**src/rtl/mem_access_unit_pkg.sv**
```systemverilog
// Shared encodings, FSM states and request payload for the data-memory access unit.
package mem_access_unit_pkg;

    localparam int unsigned XLEN = 32;

    localparam logic [1:0] SZ_BYTE = 2'b00;
    localparam logic [1:0] SZ_HALF = 2'b01;
    localparam logic [1:0] SZ_ILL  = 2'b10;
    localparam logic [1:0] SZ_WORD = 2'b11;

    typedef enum logic [1:0] {
        ST_IDLE = 2'd0,
        ST_RD   = 2'd1,
        ST_WR   = 2'd2,
        ST_RESP = 2'd3
    } state_e;

    typedef struct packed {
        logic            we;
        logic [1:0]      size;
        logic            sgn;
        logic [XLEN-1:0] addr;
        logic [XLEN-1:0] wdata;
    } req_t;

    // Illegal size, or a halfword/word not aligned to its own size.
    function automatic logic req_bad(input logic [1:0] size, input logic [1:0] lo);
        return (size == SZ_ILL) ||
               ((size == SZ_HALF) && lo[0]) ||
               ((size == SZ_WORD) && (lo != 2'b00));
    endfunction

endpackage

```
**src/rtl/byte_lane_unit.sv**
```systemverilog
// Big-endian lane extraction for loads and lane merge for sub-word stores.
module byte_lane_unit
    import mem_access_unit_pkg::*;
(
    input  logic [1:0]      addr_lo_i,
    input  logic [1:0]      size_i,
    input  logic            signed_i,
    input  logic [XLEN-1:0] rword_i,
    input  logic [XLEN-1:0] wdata_i,
    input  logic [XLEN-1:0] merge_base_i,
    output logic [XLEN-1:0] load_data_o,
    output logic [XLEN-1:0] merge_data_o
);

    logic [4:0]      byte_sh;
    logic [4:0]      half_sh;
    logic [7:0]      byte_v;
    logic [15:0]     half_v;
    logic [XLEN-1:0] lane_mask;
    logic [XLEN-1:0] lane_data;

    // Offset 00 sits in the top byte, so shift = (3 - offset) * 8.
    assign byte_sh = {~addr_lo_i, 3'b000};
    assign half_sh = {~addr_lo_i[1], 4'b0000};
    assign byte_v  = 8'(rword_i >> byte_sh);
    assign half_v  = 16'(rword_i >> half_sh);

    always_comb begin
        load_data_o = rword_i;
        lane_mask   = '1;
        lane_data   = wdata_i;
        unique case (size_i)
            SZ_BYTE: begin
                load_data_o = {{24{signed_i & byte_v[7]}}, byte_v};
                lane_mask   = XLEN'(32'h0000_00FF) << byte_sh;
                lane_data   = XLEN'({24'd0, wdata_i[7:0]}) << byte_sh;
            end
            SZ_HALF: begin
                load_data_o = {{16{signed_i & half_v[15]}}, half_v};
                lane_mask   = XLEN'(32'h0000_FFFF) << half_sh;
                lane_data   = XLEN'({16'd0, wdata_i[15:0]}) << half_sh;
            end
            default: ;
        endcase
    end

    assign merge_data_o = (merge_base_i & ~lane_mask) | (lane_data & lane_mask);

endmodule

```
**src/rtl/mem_access_unit.sv**
```systemverilog
// Load/store unit between the pipeline and a single-cycle data memory, with optional RMW sub-word stores.
module mem_access_unit
    import mem_access_unit_pkg::*;
#(
    parameter bit RMW_EN = 1'b1
) (
    input  logic            clock,
    input  logic            reset,
    input  logic            req_valid_in,
    output logic            req_ready_out,
    input  logic            req_we_in,
    input  logic [1:0]      req_size_in,
    input  logic            req_signed_in,
    input  logic [XLEN-1:0] req_addr_in,
    input  logic [XLEN-1:0] req_wdata_in,
    output logic            resp_valid_out,
    output logic [XLEN-1:0] resp_rdata_out,
    output logic            resp_err_out,
    output logic [XLEN-1:0] mem_addr_out,
    output logic [XLEN-1:0] mem_writedata_out,
    output logic            mem_re_out,
    output logic            mem_we_out,
    output logic [1:0]      mem_size_out,
    input  logic [XLEN-1:0] mem_readdata_in
);

    state_e          state_q, state_d;
    req_t            req_q, req_d;
    logic [XLEN-1:0] rdata_q, rdata_d;
    logic            err_q, err_d;

    logic            mem_re_d, mem_we_d;
    logic [XLEN-1:0] mem_addr_d, mem_wdata_d;
    logic [1:0]      mem_size_d;
    logic            resp_valid_d, resp_err_d;
    logic [XLEN-1:0] resp_rdata_d;

    logic            bad_c;
    logic            rmw_c;
    logic [XLEN-1:0] load_data_c;
    logic [XLEN-1:0] merge_data_c;

    assign bad_c         = req_bad(req_size_in, req_addr_in[1:0]);
    assign rmw_c         = RMW_EN && (req_d.size != SZ_WORD);
    assign req_ready_out = (state_q == ST_IDLE) && !reset;

    // Next state and request capture.
    always_comb begin
        state_d = state_q;
        req_d   = req_q;
        rdata_d = rdata_q;
        err_d   = err_q;
        unique case (state_q)
            ST_IDLE: begin
                if (req_valid_in) begin
                    req_d = '{we: req_we_in, size: req_size_in, sgn: req_signed_in,
                              addr: req_addr_in, wdata: req_wdata_in};
                    err_d = bad_c;
                    if (bad_c)                                    state_d = ST_RESP;
                    else if (!req_we_in)                          state_d = ST_RD;
                    else if ((req_size_in == SZ_WORD) || !RMW_EN) state_d = ST_WR;
                    else                                          state_d = ST_RD;
                end
            end
            ST_RD: begin
                rdata_d = mem_readdata_in;
                state_d = req_q.we ? ST_WR : ST_RESP;
            end
            ST_WR:   state_d = ST_RESP;
            ST_RESP: state_d = ST_IDLE;
            default: state_d = ST_IDLE;
        endcase
    end

    byte_lane_unit u_lanes (
        .addr_lo_i    (req_d.addr[1:0]),
        .size_i       (req_d.size),
        .signed_i     (req_d.sgn),
        .rword_i      (rdata_d),
        .wdata_i      (req_d.wdata),
        .merge_base_i (rmw_c ? rdata_d : '0),
        .load_data_o  (load_data_c),
        .merge_data_o (merge_data_c)
    );

    // Outputs are decoded from the next state so they register cleanly.
    always_comb begin
        mem_re_d     = 1'b0;
        mem_we_d     = 1'b0;
        mem_addr_d   = '0;
        mem_wdata_d  = '0;
        mem_size_d   = SZ_WORD;
        resp_valid_d = 1'b0;
        resp_err_d   = 1'b0;
        resp_rdata_d = '0;
        unique case (state_d)
            ST_RD: begin
                mem_re_d   = 1'b1;
                mem_addr_d = {req_d.addr[XLEN-1:2], 2'b00};
            end
            ST_WR: begin
                mem_we_d    = 1'b1;
                mem_wdata_d = merge_data_c;
                if ((req_d.size == SZ_WORD) || RMW_EN) begin
                    mem_addr_d = {req_d.addr[XLEN-1:2], 2'b00};
                end else begin
                    mem_addr_d = req_d.addr;
                    mem_size_d = req_d.size;
                end
            end
            ST_RESP: begin
                resp_valid_d = 1'b1;
                resp_err_d   = err_d;
                if (!err_d && !req_d.we) resp_rdata_d = load_data_c;
            end
            default: ;
        endcase
    end

    always_ff @(posedge clock or posedge reset) begin
        if (reset) begin
            state_q           <= ST_IDLE;
            req_q             <= '0;
            rdata_q           <= '0;
            err_q             <= 1'b0;
            mem_re_out        <= 1'b0;
            mem_we_out        <= 1'b0;
            mem_addr_out      <= '0;
            mem_writedata_out <= '0;
            mem_size_out      <= SZ_WORD;
            resp_valid_out    <= 1'b0;
            resp_err_out      <= 1'b0;
            resp_rdata_out    <= '0;
        end else begin
            state_q           <= state_d;
            req_q             <= req_d;
            rdata_q           <= rdata_d;
            err_q             <= err_d;
            mem_re_out        <= mem_re_d;
            mem_we_out        <= mem_we_d;
            mem_addr_out      <= mem_addr_d;
            mem_writedata_out <= mem_wdata_d;
            mem_size_out      <= mem_size_d;
            resp_valid_out    <= resp_valid_d;
            resp_err_out      <= resp_err_d;
            resp_rdata_out    <= resp_rdata_d;
        end
    end

endmodule
```
**config.mk**
```make
export PLATFORM = ihp-sg13g2
export DESIGN_NAME = mem_access_unit
export DESIGN_NICKNAME = d
export VERILOG_FILES = /design/src/rtl/mem_access_unit_pkg.sv /design/src/rtl/byte_lane_unit.sv /design/src/rtl/mem_access_unit.sv
export SDC_FILE = /design/constraint.sdc
export NUM_CORES = 1
export LEC_CHECK = 0
export BUFFER_PORTS_ARGS = -buffer_cell sg13g2_buf_2
export CAP_MARGIN = 10
export CELL_PAD_IN_SITES_DETAIL_PLACEMENT = 1
export CELL_PAD_IN_SITES_GLOBAL_PLACEMENT = 1
export CORE_UTILIZATION = 45
export DETAILED_ROUTE_END_ITERATION = 10
export PLACE_DENSITY = 0.94
export SYNTH_ARGS = -nofsm -noshare
export SYNTH_HDL_FRONTEND = slang
export SYNTH_HIERARCHICAL = 1
export SYNTH_SLANG_ARGS = --single-unit
```
**constraint.sdc**
```tcl
create_clock -name clock -period 5.6 [get_ports clock]
set_input_delay 0.84 -clock clock [delete_from_list [all_inputs] [get_ports clock]]
set_output_delay 0.84 -clock clock [all_outputs]
set_load 0.1 [all_outputs]
```
### Word level (Yosys, flattened, before mapping)

Index checks and enable logic that the tools add are counted.

| cells by class | value |
|---|---|
| add/sub/neg operators | 0 |
| multipliers | 0 |
| div/mod/pow operators | 0 |
| $lt $le $gt $ge | 0 |
| eq/ne operators | 11 |
| shifts and indexed selects | 6 |
| muxes and demuxes | 23 |
| bitwise operators | 8 |
| reductions and logical operators | 13 |

Operator list:

| cell | count |
|---|---|
| two-way mux 32 bit | 6 |
| one-hot mux 32 bit (2 select lines) | 3 |
| two-way mux 68 bit | 2 |
| bitwise AND 32 bit | 2 |
| inverter 32 bit | 1 |
| bitwise OR 32 bit | 1 |
| left shift 16 x 5 -> 32 bit | 1 |
| left shift 16 x 5 -> 32 bit, first input constant | 1 |
| left shift 8 x 5 -> 32 bit | 1 |
| left shift 8 x 5 -> 32 bit, first input constant | 1 |
| right shift 32 x 5 -> 16 bit | 1 |
| right shift 32 x 5 -> 8 bit | 1 |
| == test 2 bit, second input constant | 6 |
| == test 2 x 1 -> 1 bit, second input constant | 4 |
| two-way mux 2 bit | 4 |
| one-hot mux 2 bit (4 select lines) | 1 |
| two-way mux 1 bit | 7 |
| logical AND 1 bit | 4 |
| zero test 2 bit | 2 |
| zero test 1 bit | 3 |
| bitwise AND 1 bit | 2 |
| logical OR 1 bit | 2 |
| inequality test 2 bit, second input constant | 1 |
| inverter 2 bit | 1 |
| 3 further kinds | 3 |

| word-level totals | value |
|---|---|
| register bits | 203 |
| bits in latches | 0 |
| memory bits (writable) | 0 |
| memory bits (read-only) | 0 |
| input port bits | 103 |
| word-level logic and storage cells | 76 |
| memories | 0 |

### Depth between registers and ports, before layout

Gate-level depths: netlist (run 1).

| logic depth | value |
|---|---|
| depth in word-level cells | 10 |
| mapped depth | 13 |

### Hierarchy

The synthesis (run 1) kept the hierarchy.

By module, submodules not included:

| module | times used | cells each | area each (um2) | sequential area each (um2) |
|---|---|---|---|---|
| mem_access_unit | 1 | 574 | 14350.0 | 9846.7 |
| byte_lane_unit | 1 | 218 | 2331.8 | 0.0 |

### Least setup slack after synthesis (run 1)

Ideal clock, no wire load.

| timing path | value |
|---|---|
| path kind | input to output |
| start | in reset |
| end | out req_ready_out |
| arrival | 1.445 ns |
| required time | 4.760 ns |
| slack | 3.315 ns |
| stages on the path | 1 |
| path buffers | 0 |
| path through | nor2_1 |

| on the way | value |
|---|---|
| cells in the longest elaborated chain, start to end | 2 |

RTL lines:

| element | line | RTL |
|---|---|---|
| from (decl) | mem_access_unit.sv:8 | `input logic reset,` |
| zero test 1 bit (no source line) | n/a |  |
| logical AND 1 bit | mem_access_unit.sv:45 | `assign req_ready_out = (state_q == ST_IDLE) && !reset;` |
| to (decl) | mem_access_unit.sv:10 | `output logic req_ready_out,` |

Every way passes these cells.

==> metrics, run 1 <==
result of the run=complete, no violations; total number of placement rows=50; setup slack at placement=2500 ps; Initial Util=46.0%; fraction of final layout cells sized beyond drive strength 1=23.6%; fill cell total of the finished layout=2247; min-delay src=req_q[37]$_DFF_PP0_; count of hold-fix buffers inserted at cts=0; I/O pin count=206; count of cell types in the netlist=30; number of buffers between clock root and the deepest sink=3; initial antenna violation count=0; main combinational cell family by area after synthesis=multiplexers; vias in the first global route=7162; Metal3 WL post-DR=17400 um; worst r2r dst=mem_writedata_out[18]$_DFF_PP0_; Max Clock Freq=352 MHz; endpoint type of the worst setup path=flop; 1st-iter DRT viols=366; floorplan die area=51800 um2; setup repair after global routing missed its margin=no; GRT Resource Usage Total=9.87%; n_diodes=0; Slew Viols, Final=0; startpoint types=primary input; Yosys top cell area share=59.0%; setup bufs post-CTS=0; chip height=228 um; minimum clock period after layout=2840 ps; maximum clock skew at final layout=14.2 ps; final worst slack=2760 ps; basic-gate share of the synthesized area counting and, or, nand and nor cells=14.2%; LEAKAGE=1080 nW; num tapcells=0; accumulated negative setup slack=0 ps; detailed-route DRC error count=0; Power, Total=6.50 mW; share of the synthesized netlist area taken by xor and xnor gates=0%; classification of the worst setup path=primary input to flop; endpoints failing setup=0; Compound-Gate Fraction of Synth Area=6.00%; slew at the pin closest to its max-slew limit=349 ps; CTS buffer count=31; clock latency on the worst-skew pair=300 ps; reg-to-reg slack, setup=3190 ps; portion of the clock cycle consumed by the worst path in the final layout=50.7%; TritonCTS clock tree=built; count of maximum capacitance violations=0; Worst R2R Path Depth=10; Arrival @ worst endpoint=3020 ps; GR Overflow Total=0; number of max-fanout violations in the final report=0; final routed wire length divided by cell count=36.8 um; H-tree lvl count=2; top library cells by usage in the layout, fill and taps aside=sg13g2_dfrbpq_1 (201), sg13g2_buf_2 (201), sg13g2_mux2_1 (134); Syn. warnings=4; number of endpoints with negative hold slack in the final report=0; vias post-DR=6662; power density cells=330 nW/um2; DR pass1 iterations=6; synthesis-to-finish area growth=18.2%; Hold Worst Slack=300 ps; library cell occupying the most area in the post-synthesis netlist=sg13g2_dfrbpq_1; pin count of the biggest net entering global routing=9; first-pass GRT wire length=57800 um; worst-case hold path end point=mem_addr_out[5]$_DFF_PP0_; register bit count reported by yosys=201; number of gates resized after CTS=0; Metal2 Wirelength=21100 um; clock-pin slew reported for the worst setup and hold paths after clock tree synthesis=30 ps; Critical Path RT=5780 ps; main area contributors after synthesis=sg13g2_dfrbpq_1 (59%), sg13g2_mux2_1 (15%), sg13g2_nand2_1 (5.5%), sg13g2_and2_1 (5.4%), sg13g2_a22oi_1 (2.9%); CP Max Fanout=8; Cells after Synth=792; Via density=6.26; Core ar.=36300 um2; library cell used as clock root buffer=sg13g2_buf_8; Port Buffer Count=201; final layout net count=1165; Syn Std Cell Area=16700 um2; proportion of synthesized chip area in sequential cells=59.0%; routed wire length=39100 um; Placer Congestion=0.544; mux share of post-synthesis cell area=14.7%; Hold Crit Depth=2; Chip Width=228 um; half-perimeter wire length after placement=30100 um; maximum vdd drop=3670 uV; worst slew margin relative to its limit=86.1%; Avg Cell Area, Syn=21.1 um2; start of the worst register-to-register path=state_q[0]$_DFF_PP0_; Hold Crit Class=flop to flop; number of antenna-violating nets in the routed design=0; post-route core utilization=54.3%; clock sink count=201; WL Metal4=581 um
==> cell usage after synthesis <==
cell	n
sg13g2_tiehi	1
sg13g2_buf_2	16
sg13g2_nand4_1	1
sg13g2_nor2b_1	19
sg13g2_a21oi_1	33
sg13g2_buf_4	8
sg13g2_a21o_1	2
sg13g2_nand2b_1	12
sg13g2_o21ai_1	14
sg13g2_nor2_1	5
sg13g2_buf_8	18
sg13g2_nor2b_2	3
sg13g2_nand3_1	7
sg13g2_buf_1	14
sg13g2_and2_1	99
sg13g2_nand2_1	127
sg13g2_dfrbpq_1	201
sg13g2_mux2_2	1
sg13g2_tielo	1
sg13g2_buf_16	3
sg13g2_a221oi_1	1
sg13g2_a21oi_2	4
sg13g2_nand2b_2	1
sg13g2_nor3_2	1
sg13g2_mux2_1	134
sg13g2_nand2_2	2
sg13g2_inv_1	13
sg13g2_nor2_2	4
sg13g2_or2_1	3
sg13g2_a22oi_1	44
==> final cells by class <==
class / instances / area [um2] / share of cell area (%)
clock buffer: 34 / 1430 / 7.27
inverter: 13 / 70.8 / 0.359
multi-input combinational: 517 / 5830 / 29.6
sequential: 201 / 9850 / 50.0
clock inverter: 1 / 5.44 / 0.0276
timing repair buffer: 294 / 2500 / 12.7
tie: 4 / 29.0 / 0.147
==> cells by family (layout without fill, tap and decap cells) <==
| group | count (synthesis) | count (layout) |
|---|---|---|
| simple gates | 284 | 284 |
| buf+inv | 72 | 342 |
| other cells | 2 | 4 |
| mux | 135 | 135 |
| flops | 201 | 201 |
| compound gates | 98 | 98 |
==> flip-flops by register name, indices dropped and copies added (netlist names) <==
register	cells
resp_rdata_out	32
resp_valid_out	1
mem_addr_out	30
req_q	68
mem_writedata_out	32
state_q	2
resp_err_out	1
mem_re_out	1
rdata_q	32
err_q	1
mem_we_out	1
==> worst max-delay path by stage <==
stage                 startpoint                              end  cells past startpoint
global placement    req_valid_in  mem_writedata_out[16]$_DFF_PP0_                     11
finish              req_valid_in  mem_writedata_out[18]$_DFF_PP0_                     11
floorplan                  reset                  err_q$_DFF_PP0_                      1
global route        req_valid_in  mem_writedata_out[18]$_DFF_PP0_                     11
CTS                 req_valid_in  mem_writedata_out[18]$_DFF_PP0_                     11
detailed placement  req_valid_in  mem_writedata_out[18]$_DFF_PP0_                     11
==> metrics by stage <==
| stage | cell area, um2 | std cells |
|---|---|---|
| 3_3_place_gp | 18300 | 1029 |
| 3_5_place_dp | 18300 | 1029 |
| 4_1_cts | 19700 | 1064 |
| 6_report | 19700 | 1064 |
| 5_1_grt | 19700 | 1064 |
| 2_1_floorplan | 16700 | 794 |
==> per-layer routing <==
layer   track usage, %  part of all wire, %  vias up
Metal3            15.4                   45      125
Metal5               0                0.033        -
Metal1               -                    -     3354
Metal4           0.127                  1.5        4
Metal2            24.9                   54     3179
==> report_power, final <==
part	switching (mW)	internal (mW)	total, mW
Sequential	0.126	2.68	2.81
Clock	0.424	0.814	1.24
Combinational	1.57	0.883	2.46
==> worst max-delay path, cell delays in order <==
cell,delay [ps]
sg13g2_buf_2,70
sg13g2_nand2b_1,180
sg13g2_nor2_2,190
sg13g2_buf_1,230
sg13g2_buf_1,260
sg13g2_buf_1,250
sg13g2_buf_1,240
sg13g2_buf_1,290
sg13g2_mux2_1,240
sg13g2_mux2_1,140
sg13g2_and2_1,90
Note: power is estimated with default switching activity, not from simulation.
==> run 2, diff against run 1 <==
- CORE_UTILIZATION: 45 -> 41
- PLACE_DENSITY: 0.94 -> 0.9
- clock period: 5.6 -> 2.38 ns (I/O delays scaled with it)
==> run 2 against run 1 <==
Non-clock buffer count up 10. Clock skew down 2.6 ps. Core utilization down 4.2 points. Sequential cell count unchanged. Clock-buffer cell count unchanged. Total power up 140%. Routed wire length down 0.14%. Via count down 0.26%. Clock power up 130%.
==> metrics, run 2 (synthesis gave the netlist of run 1 again) <==
I/O pin count=206; setup repair after global routing missed its margin=no; initial antenna violation count=0; Power, Total=15.3 mW; worst-path cell with the longest stage delay=sg13g2_mux2_1; total number of placement rows=52; setup bufs post-CTS=0; cell family with the largest share of critical-path delay=buffers and inverters; power density cells=771 nW/um2; number of endpoints with negative hold slack in the final report=0; leading cell type in the layout, fill and taps excluded=sg13g2_buf_2; half-perimeter wire length after placement=30400 um; GR Overflow Total=0; endpoint type of the worst setup path=flop; Critical Path RT=2560 ps; Via density=6.19; number of buffers between clock root and the deepest sink=3; portion of the clock cycle consumed by the worst path in the final layout=77.8%; Port Buffer Count=201; minimum clock period after layout=1850 ps; number of antenna-violating nets in the routed design=0; post-placement cell count=1039; Arrival @ worst endpoint=2030 ps; top library cells by usage in the layout, fill and taps aside=sg13g2_buf_2 (206), sg13g2_dfrbpq_1 (201), sg13g2_mux2_1 (134); floorplan die area=56000 um2; H-tree lvl count=2; LEAKAGE=1280 nW; Slew Viols, Final=0; Initial Util=42.2%; worst slew margin relative to its limit=79.6%; most prevalent standard cell on the critical path=sg13g2_buf_1; final layout net count=1175; CTS buffer count=31; Placer Congestion=0.552; 1st-iter DRT viols=365; n_diodes=0; count of hold-fix buffers inserted at cts=0; slew at the pin closest to its max-slew limit=512 ps; classification of the worst setup path=flop to flop; final design area excluding fillers=19800 um2; pin count of the biggest net entering global routing=9; GRT Resource Usage Total=9.05%; clock-pin slew reported for the worst setup and hold paths after clock tree synthesis=30 ps; maximum clock skew at final layout=11.6 ps; fill cell total of the finished layout=2518; Worst path max stage delay=320 ps; Metal3 WL post-DR=17500 um; vias post-DR=6645; library cell used as clock root buffer=sg13g2_buf_8; Metal2 Wirelength=20600 um; chip height=237 um; endpoints failing setup=0; crit path cell chain=inv_1, nand2_2, mux2_1, buf_2, buf_1, buf_1, a22oi_1, nand2b_1, nand3_1, and2_1; count of maximum capacitance violations=0; Finished Layout Cells=1074; num tapcells=0; Reg with most FFs=req_q; fraction of final layout cells sized beyond drive strength 1=24.2%; flip-flop count of the largest register after layout=68; routed wire length=39100 um; Hold Crit Class=primary input to flop; synthesis-to-finish area growth=18.8%; maximum vdd drop=11300 uV; detailed-route DRC error count=0; worst path buffer plus inverter count=4; clock latency on the worst-skew pair=300 ps; DR pass1 iterations=4; WL Metal4=938 um; clock sink count=201; accumulated negative setup slack=0 ps; TritonCTS clock tree=built; Core ar.=39500 um2; post-route core utilization=50.2%; vias in the first global route=7206; CP Max Fanout=8; Max Clock Freq=540 MHz; number of gates resized after CTS=0; result of the run=complete, no violations; first-pass GRT wire length=57400 um; final routed wire length divided by cell count=36.4 um; number of max-fanout violations in the final report=0; startpoint types=flop; area post-placement=18400 um2; Chip Width=237 um
## run 2: area by class of cell
type	count	area, um2	share of cell area, %
Timing Repair Buffer	304	2610	13.2
Inverter	13	72.6	0.366
Clock inverter	1	5.44	0.0275
Tie cell	4	29.0	0.146
Clock buffer	34	1430	7.23
Sequential cell	201	9850	49.7
Multi-Input combinational cell	517	5830	29.4
## run 2: routing by layer
layer / track usage, % / vias to the layer above / part of all wire (%)
Metal1: - / 3378 / -
Metal4: 0 / 4 / 2.4
Metal3: 14.4 / 141 / 45
Metal5: 0 / - / 0.11
Metal2: 22.6 / 3122 / 53
## run 2: tightest hold or removal path, delay by kind of cell
| kind | cells | cell delay, ps |
|---|---|---|
| AO/OA/AOI/OAI | 1 | 50 |
| AND/OR/NAND/NOR | 1 | 30 |
| buffers and inverters | 1 | 60 |
## run 2: where the power goes
part / internal [mW] / switching (mW) / total (mW)
Combinational: 2.12 / 3.68 / 5.79
Clock: 1.91 / 0.983 / 2.90
Sequential: 6.31 / 0.284 / 6.59
Total: 10.3 / 4.94 / 15.3
## run 2: per-stage QoR
step,hold WS (ps),setup WS [ps]
floorplan,274,85.3
global placement,282,373
detailed placement,285,335
CTS,221,555
global route,221,413
finish,240,529
## run 2: final timing paths
kind                                                    end  slack, ps  cells after the start                  from
worst min register to register   mem_addr_out[13]$_DFF_PP0_        300                      2   req_q[45]$_DFF_PP0_
worst max-delay path            resp_rdata_out[9]$_DFF_PP0_        530                     10  state_q[1]$_DFF_PP0_
worst max register to register  resp_rdata_out[9]$_DFF_PP0_        530                     10  state_q[1]$_DFF_PP0_
worst min-delay path             mem_addr_out[22]$_DFF_PP0_        240                      3       req_addr_in[22]
max in group asynchronous         mem_addr_out[3]$_DFF_PP0_       1220                      5                 reset
min in group asynchronous        mem_addr_out[22]$_DFF_PP0_        360                      2                 reset
